This run uses the IHP SG13G2 PDK with a modified .lib file. The gates' delay, capacitance and power values were changed, so the results differ from those of the original IHP SG13G2. The other PDK files (.lef, .gds, wire RC) are unchanged.

### src/rtl/param_datapath_seq.sv
// Parametrised register-file datapath with a built-in three-step
// sequencer: T1 latches Y, T2 executes into Z, T3 writes back.
module param_datapath_seq #(
   parameter int WIDTH = 32,
   parameter int NREGS = 16,
   localparam int AW = $clog2(NREGS)
) (
   input  logic             clock,
   input  logic             clear,
   input  logic             start,
   input  logic [3:0]       op,
   input  logic [AW-1:0]    ra,
   input  logic [AW-1:0]    rb,
   input  logic [AW-1:0]    rc,
   input  logic             ld_en,
   input  logic [AW-1:0]    ld_addr,
   input  logic [WIDTH-1:0] ld_data,
   input  logic [AW-1:0]    rd_addr,
   output logic [WIDTH-1:0] rd_data,
   output logic [WIDTH-1:0] bus_out,
   output logic [WIDTH-1:0] hi,
   output logic [WIDTH-1:0] lo,
   output logic             busy,
   output logic             done,
   output logic             flag_c,
   output logic             flag_z,
   output logic             err
);

   localparam int SW = $clog2(WIDTH);

   typedef enum logic [1:0] {
      IDLE,
      T1,
      T2,
      T3
   } state_t;

   state_t state, state_n;

   logic [WIDTH-1:0]   regs [NREGS];
   logic [WIDTH-1:0]   y;
   logic [WIDTH-1:0]   bus;
   logic [2*WIDTH-1:0] z;
   logic [2*WIDTH-1:0] alu_z;
   logic [WIDTH:0]     sum;
   logic [3:0]         op_q;
   logic [AW-1:0]      ra_q, rb_q, rc_q;
   logic               alu_c, alu_cwe, op_ok;

   assign rd_data = regs[rd_addr];
   assign bus_out = bus;

   always_comb begin
      bus = '0;
      unique case (state)
         T1:      bus = regs[rb_q];
         T2:      bus = regs[rc_q];
         T3:      bus = z[WIDTH-1:0];
         default: bus = '0;
      endcase
   end

   always_comb begin
      alu_z   = '0;
      alu_c   = 1'b0;
      alu_cwe = 1'b0;
      op_ok   = 1'b1;
      sum     = {1'b0, y} + {1'b0, bus};
      case (op_q)
         4'd0: begin
            alu_z[WIDTH-1:0] = sum[WIDTH-1:0];
            alu_c            = sum[WIDTH];
            alu_cwe          = 1'b1;
         end
         4'd1: begin
            alu_z[WIDTH-1:0] = y - bus;
            alu_c            = (y >= bus);
            alu_cwe          = 1'b1;
         end
         4'd2: alu_z[WIDTH-1:0] = y & bus;
         4'd3: alu_z[WIDTH-1:0] = y | bus;
         4'd4: alu_z[WIDTH-1:0] = y ^ bus;
         4'd5: alu_z[WIDTH-1:0] = y << bus[SW-1:0];
         4'd6: alu_z[WIDTH-1:0] = y >> bus[SW-1:0];
         4'd7: alu_z[WIDTH-1:0] = ~bus;
         4'd8: alu_z = {{WIDTH{1'b0}}, y}
                     * {{WIDTH{1'b0}}, bus};
         default: op_ok = 1'b0;
      endcase
   end

   always_ff @(posedge clock or negedge clear) begin
      if (!clear) state <= IDLE;
      else        state <= state_n;
   end

   always_comb begin
      state_n = state;
      unique case (state)
         IDLE:    if (start) state_n = T1;
         T1:      state_n = T2;
         T2:      state_n = T3;
         default: state_n = IDLE;
      endcase
   end

   always_ff @(posedge clock or negedge clear) begin
      if (!clear) begin
         for (int i = 0; i < NREGS; i++) regs[i] <= '0;
         y      <= '0;
         z      <= '0;
         hi     <= '0;
         lo     <= '0;
         flag_c <= 1'b0;
         flag_z <= 1'b0;
         err    <= 1'b0;
         done   <= 1'b0;
         busy   <= 1'b0;
         op_q   <= '0;
         ra_q   <= '0;
         rb_q   <= '0;
         rc_q   <= '0;
      end else begin
         busy <= (state_n != IDLE);
         done <= (state == T3);
         err  <= (state == T3) && !op_ok;
         unique case (state)
            IDLE: begin
               // load and start may share an edge; T1 then sees the new value
               if (ld_en) regs[ld_addr] <= ld_data;
               if (start) begin
                  op_q <= op;
                  ra_q <= ra;
                  rb_q <= rb;
                  rc_q <= rc;
               end
            end
            T1: y <= bus;
            T2: begin
               z <= alu_z;
               if (alu_cwe) flag_c <= alu_c;
            end
            default: begin
               if (op_ok) begin
                  regs[ra_q] <= z[WIDTH-1:0];
                  flag_z     <= (z[WIDTH-1:0] == '0);
                  if (op_q == 4'd8) begin
                     hi <= z[2*WIDTH-1:WIDTH];
                     lo <= z[WIDTH-1:0];
                  end
               end
            end
         endcase
      end
   end

endmodule

### config.mk
export PLATFORM = ihp-sg13g2
export DESIGN_NAME = param_datapath_seq
export DESIGN_NICKNAME = d
export VERILOG_FILES = /design/src/rtl/param_datapath_seq.sv
export SDC_FILE = /design/constraint.sdc
export NUM_CORES = 2
export LEC_CHECK = 0
export ABC_AREA = 1
export BUFFER_PORTS_ARGS = -buffer_cell sg13g2_buf_2
export CAP_MARGIN = 5
export CORE_ASPECT_RATIO = 0.6
export CORE_MARGIN = 20
export CORE_UTILIZATION = 45
export CTS_CLUSTER_SIZE = 4
export DETAILED_ROUTE_END_ITERATION = 8
export LIB_FILES = /design/modified/sg13g2_stdcell_typ_1p20V_25C.lib
export SLEW_MARGIN = 20
export SYNTH_ARGS = -nofsm -noshare
export SYNTH_HDL_FRONTEND = slang
export SYNTH_SLANG_ARGS = --single-unit
export TNS_END_PERCENT = 10
### constraint.sdc
create_clock -name clock -period 7.14 [get_ports clock]
set_input_delay 1.428 -clock clock [delete_from_list [all_inputs] [get_ports clock]]
set_output_delay 1.428 -clock clock [all_outputs]
set_load 0.02 [all_outputs]
### ihp-sg13g2_excerpts/config.mk
# Excerpt of ihp-sg13g2/config.mk
# The design's config.mk overrides what is set with ?=.
export DONT_USE_CELLS += \
sg13g2_lgcp_1 \
sg13g2_sighold \
sg13g2_slgcp_1 \
sg13g2_dfrbp_2
export CORE_MARGIN ?= 17.5
export PLACE_DENSITY ?= 0.65
export MIN_ROUTING_LAYER    ?= Metal2
export MAX_ROUTING_LAYER    ?= Metal5
### ihp-sg13g2_excerpts/tech.lef
# Excerpt of ihp-sg13g2/lef/sg13g2_tech.lef
LAYER Metal1
  TYPE ROUTING ;
  DIRECTION HORIZONTAL ;
  PITCH 0.42 ;
  WIDTH 0.16 ;
END Metal1
LAYER Metal2
  TYPE ROUTING ;
  DIRECTION VERTICAL ;
  PITCH 0.48 ;
  WIDTH 0.20 ;
END Metal2
LAYER Metal3
  TYPE ROUTING ;
  DIRECTION HORIZONTAL ;
  PITCH 0.42 ;
  WIDTH 0.20 ;
END Metal3
LAYER Metal4
  TYPE ROUTING ;
  DIRECTION VERTICAL ;
  PITCH 0.48 ;
  WIDTH 0.20 ;
END Metal4
LAYER Metal5
  TYPE ROUTING ;
  DIRECTION HORIZONTAL ;
  PITCH 0.42 ;
  WIDTH 0.20 ;
END Metal5
# Excerpt of ihp-sg13g2/lef/sg13g2_stdcell.lef
SITE CoreSite
  CLASS CORE ;
  SIZE 0.48 BY 3.78 ;
END CoreSite
### ihp-sg13g2_excerpts/setRC.tcl
# Excerpt of ihp-sg13g2/setRC.tcl
# kohm/um and pF/um, for estimates until the routed wires are extracted.
set_layer_rc -layer Metal2 -resistance 2.53519E-03 -capacitance 1.69121E-04
set_layer_rc -layer Metal3 -resistance 1.54329E-03 -capacitance 1.82832E-04
set_layer_rc -layer Metal4 -resistance 6.31424E-04 -capacitance 1.66454E-04
set_layer_rc -layer Metal5 -resistance 6.84051E-04 -capacitance 8.57431E-05
set_wire_rc -signal -resistance 2.07259E-03 -capacitance 1.73072E-04
set_wire_rc -clock -resistance 2.48603E-03 -capacitance 1.44812E-04
### ihp-sg13g2_excerpts/modified/cells.lib
/* Modified .lib (not the original IHP SG13G2 values) */
/* An excerpt, not the whole library; the values are the modified ones that the flow read. It holds,
   for a selection of cell families, the type with the most instances after synthesis. Some cells of
   the worst setup path after layout are included. Delay tables are given for some arcs of that
   path, cut to the rows and columns near its slews and loads. The other tables are samples, cut to
   their first index points. Other cells, attributes and tables are omitted. */
/* /design/modified/sg13g2_stdcell_typ_1p20V_25C.lib (modified) */
library (sg13g2_stdcell_typ_1p20V_25C) {
  delay_model : table_lookup;
  capacitive_load_unit (1,pf);
  leakage_power_unit : "1pW";
  time_unit : "1ns";
  voltage_unit : "1V";
  nom_voltage : 1.2;
  power_lut_template (POWER_7x7ds1) {
    variable_1 : input_transition_time;
    variable_2 : total_output_net_capacitance;
  }
  lu_table_template (TIMING_DELAY_7x7ds1) {
    variable_1 : input_net_transition;
    variable_2 : total_output_net_capacitance;
  }
  power_lut_template (passive_POWER_7x1ds1) {
    variable_1 : input_transition_time;
  }
  cell (sg13g2_a21oi_1) {
    area : 9.072;
    cell_leakage_power : 256.428;
    pin (Y) {
      direction : "output";
      function : "!((A1*A2)+B1)";
      timing () {
        related_pin : "A1";
        timing_sense : negative_unate;
        timing_type : combinational;
        cell_rise (TIMING_DELAY_7x7ds1) {
          index_1 ("0.0186, 0.0966");
          index_2 ("0.001, 0.0234, 0.039");
          values ( \
            "0.0548849, 0.209083, 0.314421", \
            "0.0849979, 0.24706, 0.352894" \
          );
        }
      }
    }
    pin (A1) {
      direction : "input";
      capacitance : 0.00331531;
      rise_capacitance : 0.00328451;
      fall_capacitance : 0.00334611;
    }
    pin (A2) {
      direction : "input";
      capacitance : 0.00335444;
      rise_capacitance : 0.0034054;
      fall_capacitance : 0.00330348;
    }
    pin (B1) {
      direction : "input";
      capacitance : 0.00316612;
      rise_capacitance : 0.00324368;
      fall_capacitance : 0.00308857;
    }
  }
  cell (sg13g2_and2_1) {
    area : 9.072;
    cell_leakage_power : 370.171;
    pin (X) {
      direction : "output";
      function : "(A*B)";
      timing () {
        related_pin : "A";
        timing_sense : positive_unate;
        timing_type : combinational;
        cell_rise (TIMING_DELAY_7x7ds1) {
          index_1 ("0.0186, 0.0966, 0.174");
          index_2 ("0.001, 0.0234");
          values ( \
            "0.102098, 0.208026", \
            "0.15167, 0.259097", \
            "0.184201, 0.2929" \
          );
        }
      }
    }
    pin (A) {
      direction : "input";
      capacitance : 0.00211032;
      rise_capacitance : 0.00211183;
      fall_capacitance : 0.00210881;
    }
    pin (B) {
      direction : "input";
      capacitance : 0.00210498;
      rise_capacitance : 0.00214928;
      fall_capacitance : 0.00206067;
    }
  }
  cell (sg13g2_buf_1) {
    area : 7.2576;
    cell_leakage_power : 250.42;
    pin (X) {
      direction : "output";
      function : "A";
    }
    pin (A) {
      direction : "input";
      capacitance : 0.0028066;
      rise_capacitance : 0.00284299;
      fall_capacitance : 0.00277022;
    }
  }
  cell (sg13g2_buf_8) {
    area : 23.5872;
    pin (X) {
      direction : "output";
      function : "A";
      timing () {
        related_pin : "A";
        timing_sense : positive_unate;
        timing_type : combinational;
        cell_fall (TIMING_DELAY_7x7ds1) {
          index_1 ("0.0186, 0.0966, 0.174, 0.3294, 0.6408, 1.263");
          index_2 ("0.001, 0.1872, 0.312");
          values ( \
            "0.0989741, 0.201877, 0.257954", \
            "0.157311, 0.262113, 0.318285", \
            "0.196151, 0.304351, 0.360546", \
            "0.252258, 0.368132, 0.424421", \
            "0.329096, 0.459828, 0.517166", \
            "0.425197, 0.577955, 0.637056" \
          );
        }
      }
    }
    pin (A) {
      direction : "input";
      capacitance : 0.0106216;
      rise_capacitance : 0.010799;
      fall_capacitance : 0.0104442;
    }
  }
  cell (sg13g2_dfrbpq_1) {
    area : 48.9888;
    cell_leakage_power : 1189.5;
    pin (Q) {
      direction : "output";
      function : "IQ";
    }
    pin (CLK) {
      direction : "input";
      capacitance : 0.0025758;
      rise_capacitance : 0.0027615;
      fall_capacitance : 0.00235916;
      internal_power () {
        rise_power (passive_POWER_7x1ds1) {
          index_1 ("0.0186, 0.0966");
          values ( \
            "0.0127038, 0.0122596" \
          );
        }
      }
    }
    pin (D) {
      direction : "input";
      capacitance : 0.00132025;
      rise_capacitance : 0.00131086;
      fall_capacitance : 0.00132964;
    }
    pin (RESET_B) {
      direction : "input";
      capacitance : 0.00473059;
      rise_capacitance : 0.00473983;
      fall_capacitance : 0.00472289;
    }
    ff (IQ,IQN) {
      clear : "RESET_B'";
      clocked_on : "CLK";
      next_state : "D";
    }
  }
  cell (sg13g2_dfrbpq_2) {
    area : 50.8032;
    pin (Q) {
      direction : "output";
      function : "IQ";
      timing () {
        related_pin : "CLK";
        timing_sense : non_unate;
        timing_type : rising_edge;
        cell_rise (TIMING_DELAY_7x7ds1) {
          index_1 ("0.0186, 0.0966, 0.174");
          index_2 ("0.0468, 0.078, 0.1296");
          values ( \
            "0.337335, 0.398754, 0.499721", \
            "0.390267, 0.451639, 0.552738", \
            "0.426463, 0.487777, 0.588691" \
          );
        }
      }
    }
    pin (CLK) {
      direction : "input";
      capacitance : 0.00258453;
      rise_capacitance : 0.00277054;
      fall_capacitance : 0.00236751;
    }
    pin (D) {
      direction : "input";
      capacitance : 0.00132365;
      rise_capacitance : 0.0013144;
      fall_capacitance : 0.00133291;
    }
    pin (RESET_B) {
      direction : "input";
      capacitance : 0.00477157;
      rise_capacitance : 0.0047812;
      fall_capacitance : 0.00476354;
    }
    ff (IQ,IQN) {
      clear : "RESET_B'";
      clocked_on : "CLK";
      next_state : "D";
    }
  }
  cell (sg13g2_inv_1) {
    area : 5.4432;
    cell_leakage_power : 135.457;
    pin (Y) {
      direction : "output";
      function : "!(A)";
    }
    pin (A) {
      direction : "input";
      capacitance : 0.00249468;
      rise_capacitance : 0.0025397;
      fall_capacitance : 0.00244967;
    }
  }
  cell (sg13g2_inv_8) {
    area : 18.144;
    pin (Y) {
      direction : "output";
      function : "!(A)";
      timing () {
        related_pin : "A";
        timing_sense : negative_unate;
        timing_type : combinational;
        cell_fall (TIMING_DELAY_7x7ds1) {
          index_1 ("0.174, 0.3294, 0.6408");
          index_2 ("0.001, 0.1872, 0.312");
          values ( \
            "0.0576924, 0.22623, 0.292865", \
            "0.07185, 0.301892, 0.387807", \
            "0.0908949, 0.413657, 0.529947" \
          );
        }
      }
    }
    pin (A) {
      direction : "input";
      capacitance : 0.0195321;
      rise_capacitance : 0.0198813;
      fall_capacitance : 0.0191829;
    }
  }
  cell (sg13g2_mux2_1) {
    area : 18.144;
    cell_leakage_power : 362.118;
    pin (X) {
      direction : "output";
      function : "(!S*A0)+(S*A1)";
      timing () {
        related_pin : "A0";
        timing_sense : positive_unate;
        timing_type : combinational;
        cell_rise (TIMING_DELAY_7x7ds1) {
          index_1 ("0.0186, 0.0966, 0.174");
          index_2 ("0.001, 0.0234, 0.039");
          values ( \
            "0.0707639, 0.134018, 0.173778", \
            "0.102573, 0.166126, 0.205972", \
            "0.12422, 0.188572, 0.228546" \
          );
        }
      }
    }
    pin (A0) {
      direction : "input";
      capacitance : 0.00236347;
      rise_capacitance : 0.00239956;
      fall_capacitance : 0.00232737;
    }
    pin (A1) {
      direction : "input";
      capacitance : 0.00245192;
      rise_capacitance : 0.00248787;
      fall_capacitance : 0.00241597;
    }
    pin (S) {
      direction : "input";
      capacitance : 0.00429276;
      rise_capacitance : 0.0043321;
      fall_capacitance : 0.00425343;
    }
  }
  cell (sg13g2_nand2_1) {
    area : 7.2576;
    cell_leakage_power : 218.551;
    pin (Y) {
      direction : "output";
      function : "!(A*B)";
      internal_power () {
        related_pin : "B";
        rise_power (POWER_7x7ds1) {
          index_1 ("0.0186, 0.0966");
          index_2 ("0.001, 0.0234");
          values ( \
            "0.00289641, 0.00311548", \
            "0.00266989, 0.00291335" \
          );
        }
      }
    }
    pin (A) {
      direction : "input";
      capacitance : 0.00265506;
      rise_capacitance : 0.00269343;
      fall_capacitance : 0.00261668;
    }
    pin (B) {
      direction : "input";
      capacitance : 0.00273987;
      rise_capacitance : 0.00284835;
      fall_capacitance : 0.00263138;
    }
  }
  cell (sg13g2_nand3_1) {
    area : 9.072;
    pin (Y) {
      direction : "output";
      function : "!(A*B*C)";
      timing () {
        related_pin : "B";
        timing_sense : negative_unate;
        timing_type : combinational;
        cell_rise (TIMING_DELAY_7x7ds1) {
          index_1 ("0.0186, 0.0966, 0.174");
          index_2 ("0.0234, 0.039");
          values ( \
            "0.0912334, 0.133694", \
            "0.133695, 0.177302", \
            "0.167977, 0.216154" \
          );
        }
      }
    }
    pin (A) {
      direction : "input";
      capacitance : 0.00264939;
      rise_capacitance : 0.00268248;
      fall_capacitance : 0.0026163;
    }
    pin (B) {
      direction : "input";
      capacitance : 0.00276873;
      rise_capacitance : 0.00286572;
      fall_capacitance : 0.00267174;
    }
    pin (C) {
      direction : "input";
      capacitance : 0.00274084;
      rise_capacitance : 0.00285223;
      fall_capacitance : 0.00262944;
    }
  }
  cell (sg13g2_nor2_1) {
    area : 7.2576;
    cell_leakage_power : 128.531;
    pin (Y) {
      direction : "output";
      function : "!(A+B)";
    }
    pin (A) {
      direction : "input";
      capacitance : 0.00383126;
      rise_capacitance : 0.00379535;
      fall_capacitance : 0.00386717;
    }
    pin (B) {
      direction : "input";
      capacitance : 0.00367802;
      rise_capacitance : 0.00377089;
      fall_capacitance : 0.00358513;
    }
  }
  cell (sg13g2_nor4_2) {
    area : 21.7728;
    pin (Y) {
      direction : "output";
      function : "!(A+B+C+D)";
      timing () {
        related_pin : "C";
        timing_sense : negative_unate;
        timing_type : combinational;
        cell_rise (TIMING_DELAY_7x7ds1) {
          index_1 ("0.0186, 0.0966");
          index_2 ("0.001, 0.0468, 0.078");
          values ( \
            "0.0869151, 0.348181, 0.523401", \
            "0.109407, 0.372998, 0.548748" \
          );
        }
      }
    }
    pin (A) {
      direction : "input";
      capacitance : 0.00725619;
      rise_capacitance : 0.00717236;
      fall_capacitance : 0.00734;
    }
    pin (B) {
      direction : "input";
      capacitance : 0.00720362;
      rise_capacitance : 0.00718176;
      fall_capacitance : 0.00722547;
    }
    pin (C) {
      direction : "input";
      capacitance : 0.0071468;
      rise_capacitance : 0.00718219;
      fall_capacitance : 0.0071114;
    }
    pin (D) {
      direction : "input";
      capacitance : 0.0069728;
      rise_capacitance : 0.00720554;
      fall_capacitance : 0.00674007;
    }
  }
  cell (sg13g2_o21ai_1) {
    area : 9.072;
    cell_leakage_power : 309.002;
    pin (Y) {
      direction : "output";
      function : "!((A1+A2)*B1)";
      timing () {
        related_pin : "A2";
        timing_sense : negative_unate;
        timing_type : combinational;
        cell_fall (TIMING_DELAY_7x7ds1) {
          index_1 ("0.0186, 0.0966, 0.174");
          index_2 ("0.001, 0.0234");
          values ( \
            "0.0444343, 0.15105", \
            "0.0706991, 0.190677", \
            "0.0850566, 0.223347" \
          );
        }
      }
    }
    pin (A1) {
      direction : "input";
      capacitance : 0.00296696;
      rise_capacitance : 0.00304848;
      fall_capacitance : 0.00288545;
    }
    pin (A2) {
      direction : "input";
      capacitance : 0.00293973;
      rise_capacitance : 0.00310424;
      fall_capacitance : 0.00277522;
    }
    pin (B1) {
      direction : "input";
      capacitance : 0.00282447;
      rise_capacitance : 0.00290367;
      fall_capacitance : 0.00274528;
    }
  }
  cell (sg13g2_or2_1) {
    area : 9.072;
    cell_leakage_power : 176.938;
    pin (X) {
      direction : "output";
      function : "(A+B)";
      timing () {
        related_pin : "A";
        timing_sense : positive_unate;
        timing_type : combinational;
        cell_rise (TIMING_DELAY_7x7ds1) {
          index_1 ("0.0186, 0.0966");
          index_2 ("0.001, 0.0234");
          values ( \
            "0.077786, 0.168831", \
            "0.129072, 0.220839" \
          );
        }
      }
    }
    pin (A) {
      direction : "input";
      capacitance : 0.0029625;
      rise_capacitance : 0.00295116;
      fall_capacitance : 0.00297383;
    }
    pin (B) {
      direction : "input";
      capacitance : 0.00275654;
      rise_capacitance : 0.00281875;
      fall_capacitance : 0.00269432;
    }
  }
  cell (sg13g2_xor2_1) {
    area : 14.5152;
    cell_leakage_power : 273.529;
    pin (X) {
      direction : "output";
      function : "(A^B)";
      timing () {
        related_pin : "A";
        timing_sense : non_unate;
        timing_type : combinational;
        cell_rise (TIMING_DELAY_7x7ds1) {
          index_1 ("0.0186, 0.0966, 0.174");
          index_2 ("0.001, 0.0234, 0.039");
          values ( \
            "0.0663606, 0.215454, 0.317567", \
            "0.0986937, 0.252857, 0.355303", \
            "0.11848, 0.284342, 0.387645" \
          );
        }
      }
      internal_power () {
        related_pin : "B";
        rise_power (POWER_7x7ds1) {
          index_1 ("0.0186, 0.0966, 0.174");
          index_2 ("0.001, 0.0234, 0.039");
          values ( \
            "0.0115776, 0.0108954, 0.0105427", \
            "0.0104422, 0.0103518, 0.0101239", \
            "0.0101886, 0.0102231, 0.0100559" \
          );
        }
      }
    }
    pin (A) {
      direction : "input";
      capacitance : 0.00545801;
      rise_capacitance : 0.00552297;
      fall_capacitance : 0.00539304;
    }
    pin (B) {
      direction : "input";
      capacitance : 0.00487883;
      rise_capacitance : 0.00495593;
      fall_capacitance : 0.00480173;
    }
  }
}
Results with the modified .lib:
The excerpt's cells in the synthesized netlist.
Cells by type: nand2_1 (number 3197, area 23202.5 µm²); nor2_1 (number 1735, area 12591.9 µm²); o21ai_1 (number 1487, area 13490.1 µm²); nand3_1 (number 1317, area 11947.8 µm²); xor2_1 (number 972, area 14108.8 µm²); inv_1 (number 932, area 5073.1 µm²); buf_1 (number 753, area 5465.0 µm²); dfrbpq_1 (number 695, area 34047.2 µm²); a21oi_1 (number 628, area 5697.2 µm²); and2_1 (number 308, area 2794.2 µm²); buf_8 (number 139, area 3278.6 µm²); mux2_1 (number 59, area 1070.5 µm²); or2_1 (number 30, area 272.2 µm²); inv_8 (number 4, area 72.6 µm²); types not in the excerpt (26) (number 2981, area 37109.2 µm²); total (number 15237, area 170220.8 µm²).

Worst setup path after layout, arc by arc. Loads are pin plus wire capacitance. Wire resistance can move a delay away from a plain table lookup.

Kind: register -> register. Launch clock arrival: 0.7232 ns.

Arcs: dfrbpq_2 (arc CLK->Q, transitions rise->rise, input wire delay 0.0000 ns, input slew 0.0364 ns, load capacitance 0.0688 pF, arc delay 0.3920 ns); inv_8 (arc A->Y, transitions rise->fall, input wire delay 0.0011 ns, input slew 0.2058 ns, load capacitance 0.0451 pF, arc delay 0.1033 ns); buf_16 (arc A->X, transitions fall->fall, input wire delay 0.0004 ns, input slew 0.0748 ns, load capacitance 0.1308 pF, arc delay 0.1710 ns); buf_16 (arc A->X, transitions fall->fall, input wire delay 0.0140 ns, input slew 0.0705 ns, load capacitance 0.0233 pF, arc delay 0.1441 ns); buf_8 (arc A->X, transitions fall->fall, input wire delay 0.0006 ns, input slew 0.0346 ns, load capacitance 0.0388 pF, arc delay 0.1318 ns); nor2_1 (arc B->Y, transitions fall->rise, input wire delay 0.0003 ns, input slew 0.0463 ns, load capacitance 0.0038 pF, arc delay 0.0577 ns); o21ai_1 (arc A2->Y, transitions rise->fall, input wire delay 0.0000 ns, input slew 0.0566 ns, load capacitance 0.0056 pF, arc delay 0.0803 ns); nand3_1 (arc A->Y, transitions fall->rise, input wire delay 0.0001 ns, input slew 0.0775 ns, load capacitance 0.0035 pF, arc delay 0.0511 ns); nand3_1 (arc A->Y, transitions rise->fall, input wire delay 0.0000 ns, input slew 0.0398 ns, load capacitance 0.0039 pF, arc delay 0.0676 ns); nand3_1 (arc B->Y, transitions fall->rise, input wire delay 0.0000 ns, input slew 0.1022 ns, load capacitance 0.0340 pF, arc delay 0.1652 ns); nand3_1 (arc B->Y, transitions rise->fall, input wire delay 0.0019 ns, input slew 0.1525 ns, load capacitance 0.0564 pF, arc delay 0.4347 ns); buf_8 (arc A->X, transitions fall->fall, input wire delay 0.0013 ns, input slew 0.4654 ns, load capacitance 0.0315 pF, arc delay 0.3058 ns); [... 25 more ...]; buf_1 (arc A->X, transitions fall->fall, input wire delay 0.0001 ns, input slew 0.0491 ns, load capacitance 0.0061 pF, arc delay 0.1229 ns); buf_1 (arc A->X, transitions fall->fall, input wire delay 0.0001 ns, input slew 0.0458 ns, load capacitance 0.0066 pF, arc delay 0.1226 ns); buf_1 (arc A->X, transitions fall->fall, input wire delay 0.0001 ns, input slew 0.0477 ns, load capacitance 0.0073 pF, arc delay 0.1266 ns); buf_1 (arc A->X, transitions fall->fall, input wire delay 0.0001 ns, input slew 0.0510 ns, load capacitance 0.0060 pF, arc delay 0.1238 ns); buf_1 (arc A->X, transitions fall->fall, input wire delay 0.0001 ns, input slew 0.0454 ns, load capacitance 0.0040 pF, arc delay 0.1122 ns); buf_1 (arc A->X, transitions fall->fall, input wire delay 0.0000 ns, input slew 0.0365 ns, load capacitance 0.0041 pF, arc delay 0.1066 ns); buf_1 (arc A->X, transitions fall->fall, input wire delay 0.0000 ns, input slew 0.0364 ns, load capacitance 0.0046 pF, arc delay 0.1084 ns); a21oi_1 (arc A1->Y, transitions fall->rise, input wire delay 0.0000 ns, input slew 0.0384 ns, load capacitance 0.0048 pF, arc delay 0.0893 ns); nor3_1 (arc C->Y, transitions rise->fall, input wire delay 0.0000 ns, input slew 0.0817 ns, load capacitance 0.0123 pF, arc delay 0.0733 ns); buf_8 (arc A->X, transitions fall->fall, input wire delay 0.0001 ns, input slew 0.1297 ns, load capacitance 0.0420 pF, arc delay 0.1961 ns); nor4_2 (arc C->Y, transitions fall->rise, input wire delay 0.0046 ns, input slew 0.0538 ns, load capacitance 0.0155 pF, arc delay 0.1798 ns); a21oi_1 (arc B1->Y, transitions rise->fall, input wire delay 0.0004 ns, input slew 0.1825 ns, load capacitance 0.0034 pF, arc delay 0.0787 ns).

Arrival: 8.1143 ns. Required time: 7.6890 ns. Path slack: -0.4252 ns.

Results with the modified .lib:
==> results_dict.tcl <==
set metrics [dict create \
    clk_pin_slew_ns 0.04 \
    cp-start-kind "register" \
    cts_buffer_depth 4 \
    netlist_instances 15240 \
    slew_viol_final 0 \
    dp_slack_ns -0.9411 \
    ys_seq_area_share_pct 20.00 \
    clock-skew-final_ns 0.05025 \
    drive_above_1_share_pct 7.269 \
    worst_pin_slew_ns 1.449 \
    synth_area_sq_mm 0.1702 \
    portBuffers 192 \
    grt_pass1_vias 109400 \
    synthSimpleGateAreaFrac_pct 36.12 \
    worst_slack_ns -0.4252 \
    final_cell_mix "3184 x nand2_1, 2458 x buf_1, 1725 x nor2_1, 1487 x o21ai_1, 1317 x nand3_1" \
    worstPathArrival_ns 8.11 \
    route.final.wire_length_um 610100 \
    nets 17490 \
    synth-seq-cells 695 \
    fin_area_sq_mm 0.1946 \
    path_max_fanout 8 \
    grt_pass1_wl_um 855200 \
    layout_commonest_cell "nand2_1" \
    maxCapViolations 0 \
    clk_latency_ns 0.77 \
    synth_xor_area_share_pct 13.17 \
    nWellTaps 0 \
    fp.dieW_um 834.1 \
    initial_core_util_pct 45.41 \
    viasPerCell 6.478 \
    ys.warnings.count 1 \
    synth_ff_type "dfrbpq_1" \
    place.gp.congestion 0.6585 \
    drt-metal2-wl_um 214500 \
    synthMuxAreaShare_pct 0.6289 \
    synth_fp_nets 15300 \
    slowest_delay_ns 0.43 \
    dpl-instance-area_sq_mm 0.1818 \
    drv_fanout 0 \
    rows 125 \
    grt_use_total_pct 17.49 \
    top_layer_used "Metal5" \
    crit_type "reg2reg" \
    finalSetupViolCount 27 \
    grt_max_degree 9 \
    cp.required_ns 7.69 \
    fmax_mhz 132.2 \
    cts_inserted_buffers 215 \
    clockRootBuffer "buf_16" \
    drc_errors 0 \
    rsz0062_at_grt "yes" \
    dp_cells 17070 \
    drt-pass1-iter-count 7 \
    violations "negative setup slack" \
    die-height_um 516.4 \
    antenna_found_initial 1 \
    drtIter0Drc 8824 \
    outcome "finished with violations" \
    synth_area_per_cell_sq_um 11.17 \
    cts.sink_count 695 \
    period_share_pct 106.0 \
    fin_crit_ns 7.565 \
    finalHoldViolations 0 \
    instances_no_fill 17450 \
    min_path_type "reg2reg" \
    core_area_sq_mm 0.3749 \
    die-area_sq_mm 0.4307 \
    wl_metal4_um 45380 \
    ant_nets 0 \
    areaGrowthSynthToFinish_pct 14.31 \
    pin_count 193 \
    synth_comb_area_leader "simple AND/OR/NAND/NOR gates" \
    htreeDepth 5 \
    slew_headroom_pct 42.20 \
    dp_hpwl_um 503900 \
    fillers 22960 \
    cts-hold-fix-buffers 0 \
    overflow 0 \
    synth_cell_types 40 \
    avgRoutedWirePerCell_um 34.97 \
    metal3_length_um 319100 \
    end_kind "register" \
    dr_total_vias 113000 \
    synth_compound_area_share_pct 17.58 \
    cts_tree "built" \
    worst_path_max_delay_cell "nand3_1" \
]
==> metrics by stage <==
stage               util, %  setup TNS, ns  hold slack (ns)
global route          51.90         -23.35           0.3980
CTS                   51.81         -1.633           0.3845
global placement      48.48         -4.207           0.3652
floorplan                 -              0           0.3492
detailed placement    48.49         -22.40           0.3699
finish                51.91         -5.371           0.3835
==> kinds of logic (layout without fill, tap and decap cells) <==
group                  Yosys count  in the layout
other                            0              3
buffers and inverters         2219           4426
multiplexers                    59             59
flip-flops                     695            695
AND/OR/NAND/NOR               7691           7691
XOR/XNOR                      1545           1545
AO/OA/AOI/OAI                 3028           3028
==> routing by layer <==
metal   track usage [%]  vias to the layer above
Metal1                -                    54170
Metal2            30.44                    51670
Metal3            34.50                     6192
Metal4            1.480                      981
Metal5            2.807                        -
==> critical path: cells and delay by family, from the launching register on <==
kind	cells	cell delay, ns
flip-flops	1	0.39
AO/OA/AOI/OAI	4	0.45
AND/OR/NAND/NOR	17	2.09
buffers and inverters	16	2.36
XOR/XNOR	11	2.06
==> synthesized netlist by cell type, types with 57 or more instances <==
library cell / n / share of area [%]
nand2_1: 3197 / 14
nor2_1: 1735 / 7.4
o21ai_1: 1487 / 7.9
nand3_1: 1317 / 7.0
xor2_1: 972 / 8.3
inv_1: 932 / 3.0
buf_1: 753 / 3.2
dfrbpq_1: 695 / 20
a21oi_1: 628 / 3.3
xnor2_1: 573 / 4.9
a22oi_1: 500 / 3.2
nand2b_1: 405 / 2.2
a21o_1: 374 / 2.8
nor2b_1: 363 / 1.9
and2_1: 308 / 1.6
buf_8: 139 / 1.9
buf_2: 138 / 0.74
buf_4: 123 / 1.0
nand2_2: 117 / 0.75
buf_16: 88 / 2.3
mux2_1: 59 / 0.63
nor3_1: 57 / 0.30
==> layout make-up <==
| type | instances | area [sq um] | area share (%) |
|---|---|---|---|
| Inverter | 977 | 5532 | 2.843 |
| Sequential cell | 695 | 34050 | 17.50 |
| Multi-Input combinational cell | 12320 | 115100 | 59.16 |
| Timing Repair Buffer | 3215 | 29310 | 15.06 |
| Antenna cell | 3 | 16.33 | 0.008391 |
| Clock buffer | 234 | 10580 | 5.435 |
==> registers in the layout, indices dropped and copies added (netlist names) <==
signal,count
busy,1
done,1
err,1
flag_c,1
flag_z,1
hi,32
lo,32
op_q,4
ra_q,4
rb_q,4
rc_q,4
regs,512
state,2
y,32
z,64
==> what timing repair did <==
action | in CTS | in global routing
setup endpoints to repair | 41 | 46
pin swaps | 80 | 44
setup buffers | 127 | 19
gates resized for setup | 143 | 48
endpoints found under the hold margin | 0 | 0
==> path summary, 6_finish.rpt <==
kind | startpoint | to | slack [ns] | cells after the start
setup / recovery | rc_q[2] | z[24] | -0.43 | 48
hold / removal | lo[16] | lo[16] | 0.38 | 2
setup reg to reg | rc_q[2] | z[24] | -0.43 | 48
hold reg to reg | lo[16] | lo[16] | 0.38 | 2
max in group asynchronous | clear | regs[259] | 3.69 | 7
min in group asynchronous | clear | z[44] | 1.69 | 2
Power is not shown: default switching activity piles up to over one toggle a cycle in this logic, so the estimate is an artifact.
